File: src/rtl/axis_adc_decimator.sv
// Power-of-two boxcar decimator for the two-lane ADC sample stream.
// Sums 2^L consecutive samples per lane and emits the floor-average on an
// AXI4-Stream master. L is sampled at each block start. A change of L in
// the middle of a block discards the partial block.
module axis_adc_decimator #(
  parameter int AXIS_TDATA_WIDTH = 32,
  parameter int MAX_LOG2         = 8
) (
  input  logic                        aclk,
  input  logic                        aresetn,
  input  logic [3:0]                  cfg_log2,
  input  logic [AXIS_TDATA_WIDTH-1:0] s_axis_tdata,
  input  logic                        s_axis_tvalid,
  output logic                        s_axis_tready,
  output logic [AXIS_TDATA_WIDTH-1:0] m_axis_tdata,
  output logic                        m_axis_tvalid,
  input  logic                        m_axis_tready,
  output logic                        sts_overflow
);

  localparam int                ACC_W   = 16 + MAX_LOG2;
  localparam logic [3:0]        MAX_L   = 4'(MAX_LOG2);
  localparam logic [MAX_LOG2:0] ONE_W   = (MAX_LOG2+1)'(1);
  localparam logic [MAX_LOG2-1:0] CNT_ONE = MAX_LOG2'(1);

  logic                          tready_reg;
  logic [MAX_LOG2-1:0]           cnt_reg, cnt_next;
  logic [3:0]                    l_lat_reg, l_lat_next;
  logic signed [ACC_W-1:0]       acc_reg [2];
  logic signed [ACC_W-1:0]       sum_next [2];
  logic signed [ACC_W-1:0]       shifted [2];
  logic [31:0]                   result_next;
  logic [AXIS_TDATA_WIDTH-1:0]   tdata_reg;
  logic                          tvalid_reg;
  logic                          overflow_reg;

  logic [3:0]                    lc;
  logic                          accept;
  logic                          cfg_chg;
  logic                          start;
  logic [3:0]                    eff_l;
  logic [MAX_LOG2-1:0]           eff_cnt;
  logic [MAX_LOG2:0]             mask_wide;
  logic                          block_end;

  assign s_axis_tready = tready_reg;
  assign m_axis_tdata  = tdata_reg;
  assign m_axis_tvalid = tvalid_reg;
  assign sts_overflow  = overflow_reg;

  // Block bookkeeping: a beat starts a fresh block when the counter is idle
  // or when L changed under a partial block. It then uses the new L at once,
  // so L=0 stays a one-beat block even right after a change.
  always_comb begin
    lc        = (cfg_log2 > MAX_L) ? MAX_L : cfg_log2;
    accept    = s_axis_tvalid & tready_reg;
    cfg_chg   = (cnt_reg != '0) && (lc != l_lat_reg);
    start     = (cnt_reg == '0) || cfg_chg;
    eff_l     = start ? lc : l_lat_reg;
    eff_cnt   = start ? '0 : cnt_reg;
    mask_wide = (ONE_W << eff_l) - ONE_W;
    block_end = accept && (eff_cnt == mask_wide[MAX_LOG2-1:0]);

    cnt_next   = cnt_reg;
    l_lat_next = l_lat_reg;
    if (accept) begin
      cnt_next = block_end ? '0 : (eff_cnt + CNT_ONE);
      if (start) l_lat_next = lc;
    end else if (cfg_chg) begin
      cnt_next = '0;
    end
  end

  // Per-lane accumulate and floor-divide by 2^L (arithmetic shift)
  genvar gi;
  generate
    for (gi = 0; gi < 2; gi++) begin : g_lane
      logic signed [15:0]      lane;
      logic signed [ACC_W-1:0] lane_ext;

      assign lane          = s_axis_tdata[16*gi +: 16];
      assign lane_ext      = ACC_W'(lane);
      assign sum_next[gi]  = start ? lane_ext : (acc_reg[gi] + lane_ext);
      assign shifted[gi]   = sum_next[gi] >>> eff_l;
      assign result_next[16*gi +: 16] = shifted[gi][15:0];

      // Accumulator register updates only on accepted beats
      always_ff @(posedge aclk or negedge aresetn) begin
        if (!aresetn) acc_reg[gi] <= '0;
        else if (accept) acc_reg[gi] <= sum_next[gi];
      end
    end
  endgenerate

  // Control state and input ready; ready rises on the first edge after reset
  always_ff @(posedge aclk or negedge aresetn) begin
    if (!aresetn) begin
      tready_reg <= 1'b0;
      cnt_reg    <= '0;
      l_lat_reg  <= '0;
    end else begin
      tready_reg <= 1'b1;
      cnt_reg    <= cnt_next;
      l_lat_reg  <= l_lat_next;
    end
  end

  // Output register: a new result always wins; losing an unaccepted one is sticky
  always_ff @(posedge aclk or negedge aresetn) begin
    if (!aresetn) begin
      tdata_reg    <= '0;
      tvalid_reg   <= 1'b0;
      overflow_reg <= 1'b0;
    end else if (block_end) begin
      tdata_reg  <= AXIS_TDATA_WIDTH'(result_next);
      tvalid_reg <= 1'b1;
      if (tvalid_reg && !m_axis_tready) overflow_reg <= 1'b1;
    end else if (tvalid_reg && m_axis_tready) begin
      tvalid_reg <= 1'b0;
    end
  end

endmodule

File: config.mk
export PLATFORM = ihp-sg13g2
export DESIGN_NAME = axis_adc_decimator
export DESIGN_NICKNAME = d
export VERILOG_FILES = /design/src/rtl/axis_adc_decimator.sv
export SDC_FILE = /design/constraint.sdc
export NUM_CORES = 1
export LEC_CHECK = 0
export BUFFER_PORTS_ARGS = -buffer_cell sg13g2_buf_4
export CORE_MARGIN = 22
export CORE_UTILIZATION = 45
export DETAILED_ROUTE_END_ITERATION = 8
export PLACE_DENSITY = 0.65
export SLEW_MARGIN = 5
export SYNTH_ARGS = -nofsm -noshare
export SYNTH_HDL_FRONTEND = slang
export SYNTH_SLANG_ARGS = --single-unit
File: constraint.sdc
create_clock -name aclk -period 3.1 [get_ports aclk]
set_clock_uncertainty 0.1 [all_clocks]
set_input_delay 0.31 -clock aclk [delete_from_list [all_inputs] [get_ports aclk]]
set_output_delay 0.31 -clock aclk [all_outputs]
set_load 0.005 [all_outputs]
==> results by group <==
Placed design
  • HPWL Detailed: 35800 um
  • Buffers on Ports: 74
  • Final GP Congestion: 0.514
  • Setup slack at placement: 0.212 ns

Logic synthesis
  • Synth cell types: 34
  • Yosys warns: 1
  • Post-synth top area share: 0.260
  • Synthesized netlist cell count: 1457
  • Sequential area share after synthesis: 0.260
  • Ys flop type: dfrbpq_1
  • Yosys reg bits: 95
  • Syn nets: 1497
  • Post-Syn Area: approximately 18000 um^2
  • Avg Inst Size Synth: 12.3 um^2
  • Biggest area consumer among synthesized cells: dfrbpq_1
  • Synth area leaders: dfrbpq_1 26%, o21ai_1 8.6%, nand2_1 6.1%, a21oi_1 5.7%, nor2_1 5.4%

Pwr
  • Cell Pwr Density: 213 nW/um^2
  • Lkg Pwr: 1.32 uW
  • Worst vdd ir: 10.0 mV
  • Total Power: 4150 uW

Drt
  • Initial DRC count: 659
  • Metal4 wire len: around 2400 um
  • Metal3 Wirelength: about 21000 um
  • WL Metal2: 21300 um
  • WL/cell: 29.1 um
  • Detail Route Antenna Nets: 0
  • Vias post-DR: 10692
  • DR DRC count: 0
  • Pre-antenna DRT Iters: 5
  • Post-Route WL: 44400 um
  • Vias/cell: 7.00

Global route
  • Grt ovf: 0
  • Pin count of the biggest net entering global routing: 17
  • First-pass GRT wire length: 68900 um
  • Vias in the first global route: ~10000
  • Initial antenna violation count: 0
  • GRT Total Usage: 0.0990

Clocking
  • Post-CTS setup buffer count: 0
  • # hold bufs at CTS: 0
  • CTS tree: done
  • H-tree levels: 4
  • Clk Latency, worst-skew pair: 0.30 ns
  • PostCTS Resize Cnt: 0
  • Clock sinks: 95
  • Clock root cell: buf_8
  • Clk slew on worst S/H paths: 0.03 ns
  • CTS buffer count: 17
  • Clk buf depth: 2

Cells and area
  • P&R area growth vs syn: 8.65%
  • Fin nets: 1569
  • Commonest non-fill, non-tap cell in the layout: o21ai_1
  • Antenna Cells: 0
  • Storage cell area: 4650 um^2
  • Most used cells in the layout excluding fill and tap cells: 170 x o21ai_1, 149 x nand2_1, 143 x buf_1, 134 x nor2_1, 113 x a21oi_1
  • # fillers: 2399
  • Max FFs per register: 48
  • Share of cells above drive strength 1: 0.0674
  • Area of the multi-input gates: 11500 um^2

Floorplan
  • Cell row count: between 50 and 60
  • Core Footprint: 39200 um^2
  • Tap Count: 0
  • IO Pins: 75
  • Width of the die: about 240 um
  • Die area: ~60000 um^2
  • Initial core utilization: 0.457
  • Die Y-Extent: 243 um

Setup path
  • Worst endpoint required time: 3.18 ns
  • Cell mode on critical path: a221oi_1
  • Setup CP Type: flip-flop to flip-flop
  • CP arrival: 2.88 ns
  • Slowest stage delay, CP: about 0.40 ns
  • Critical Path Start Type: flip-flop
  • CP endpoint kind: flip-flop
  • Cell-by-cell trace of the critical path: a21o_1 > a21oi_1 > a221oi_1 > o21ai_1 > or2_1 > a221oi_1 > nor2_1 > mux2_1 > a221oi_1 > a21oi_1 > a221oi_1 > mux2_1
  • CP Max Fanout: 8
  • CP max stage cell: a221oi_1

Timing
  • Slew @ Worst Pin: about 0.46 ns
  • Crit share post-route: 0.903
  • Fmax: about 0.36 GHz
  • Setup violations, final: 0
  • Unrepaired setup endpoints after global routing: false
  • Slew headroom: 0.816
  • Tmin final: 2.80 ns
  • Max-fanout violation count: 1
  • TNS Setup: 0 ns
  • Final Max Slew Viols: 0
  • Final hold vios: 0
  • Final setup margin: a little over 0.3 ns

Flow run
  • Max Cap Viol: 0

Worst hold path
  • Hold WC Path Type: input pin to flip-flop

Status
  • Status: complete, but fails checks
  • Violated checks: max-fanout violations
-- cells by family after synthesis --
family	count (synthesis)	share of synthesized area
mux	58	0.0656
buf+inv	226	0.0953
simple gates	613	0.300
flops	95	0.260
compound gates	409	0.233
xor+xnor	55	0.0447
other cells	1	0.000406
-- worst max-delay path, delay by kind of cell, from the launching register on --
kind / cells / cell delay [ns]
compound gates: 8 / 1.62
flops: 1 / 0.25
mux: 2 / 0.33
simple gates: 2 / 0.37
-- through the flow --
stage / hold slack (ns) / utilization / cells / area, um^2
2_1_floorplan: 0.170 / - / 1457 / 17900
3_3_place_gp: 0.176 / 0.477 / 1510 / 18700
3_5_place_dp: 0.184 / 0.477 / 1510 / 18700
4_1_cts: 0.0730 / 0.496 / 1528 / 19400
5_1_grt: 0.0691 / 0.496 / 1528 / 19400
6_report: 0.0897 / 0.496 / 1528 / 19400
-- layout make-up --
cell class / count / area share
multi-input cells: 1135 / 0.593
flip-flops and latches: 95 / 0.240
repair buffers: 224 / 0.113
clock buffers: 17 / 0.0386
inverters: 55 / 0.0154
tie cells: 1 / 0.000374
clock inverters: 1 / 0.000280
-- power by group --
part / total, uW / internal (uW) / switching [uW]
logic: 1090 / 424 / 663
clock network: 1180 / 774 / 403
registers: 1880 / 1780 / 104
total: 4150 / 2970 / 1170
-- synthesized netlist by cell type, types with 8 or more instances --
master,count
nor2_1,134
nand2b_1,29
or3_1,8
xor2_1,17
o21ai_1,170
mux2_1,52
nand3b_1,8
nor2b_1,15
nor4_1,32
xnor2_1,38
and3_1,11
a22oi_1,45
buf_1,131
inv_1,55
buf_2,30
a21oi_1,113
or2_1,24
and4_1,9
or4_1,8
nand4_1,17
nand3_1,61
a21o_1,33
a221oi_1,47
and2_1,51
nand2_1,149
dfrbpq_1,95
nor3_1,53
-- final timing paths --
kind | from | end | slack, ns | depth (start not counted)
setup / recovery | acc_reg[0]$_DFFE_PN0P_ | m_axis_tdata[26]$_DFFE_PN0P_ | 0.30 | 12
max in group asynchronous | aresetn | acc_reg[15]$_DFFE_PN0P_ | 2.02 | 4
hold / removal | s_axis_tdata[16] | acc_reg[0]$_DFFE_PN0P_ | 0.09 | 3
setup reg to reg | acc_reg[0]$_DFFE_PN0P_ | m_axis_tdata[26]$_DFFE_PN0P_ | 0.30 | 12
hold reg to reg | sts_overflow$_DFFE_PN0P_ | sts_overflow$_DFFE_PN0P_ | 0.19 | 1
min in group asynchronous | aresetn | m_axis_tdata[28]$_DFFE_PN0P_ | 0.13 | 1
-- layer usage --
layer   global-route usage  vias up  part of all wire
Metal1                   -     5326                 -
Metal2               0.235     4969              0.48
Metal3               0.165      389              0.47
Metal4             0.00366        8             0.054
Metal5                   0        -            0.0013
Power figures use the tool's default switching activity.
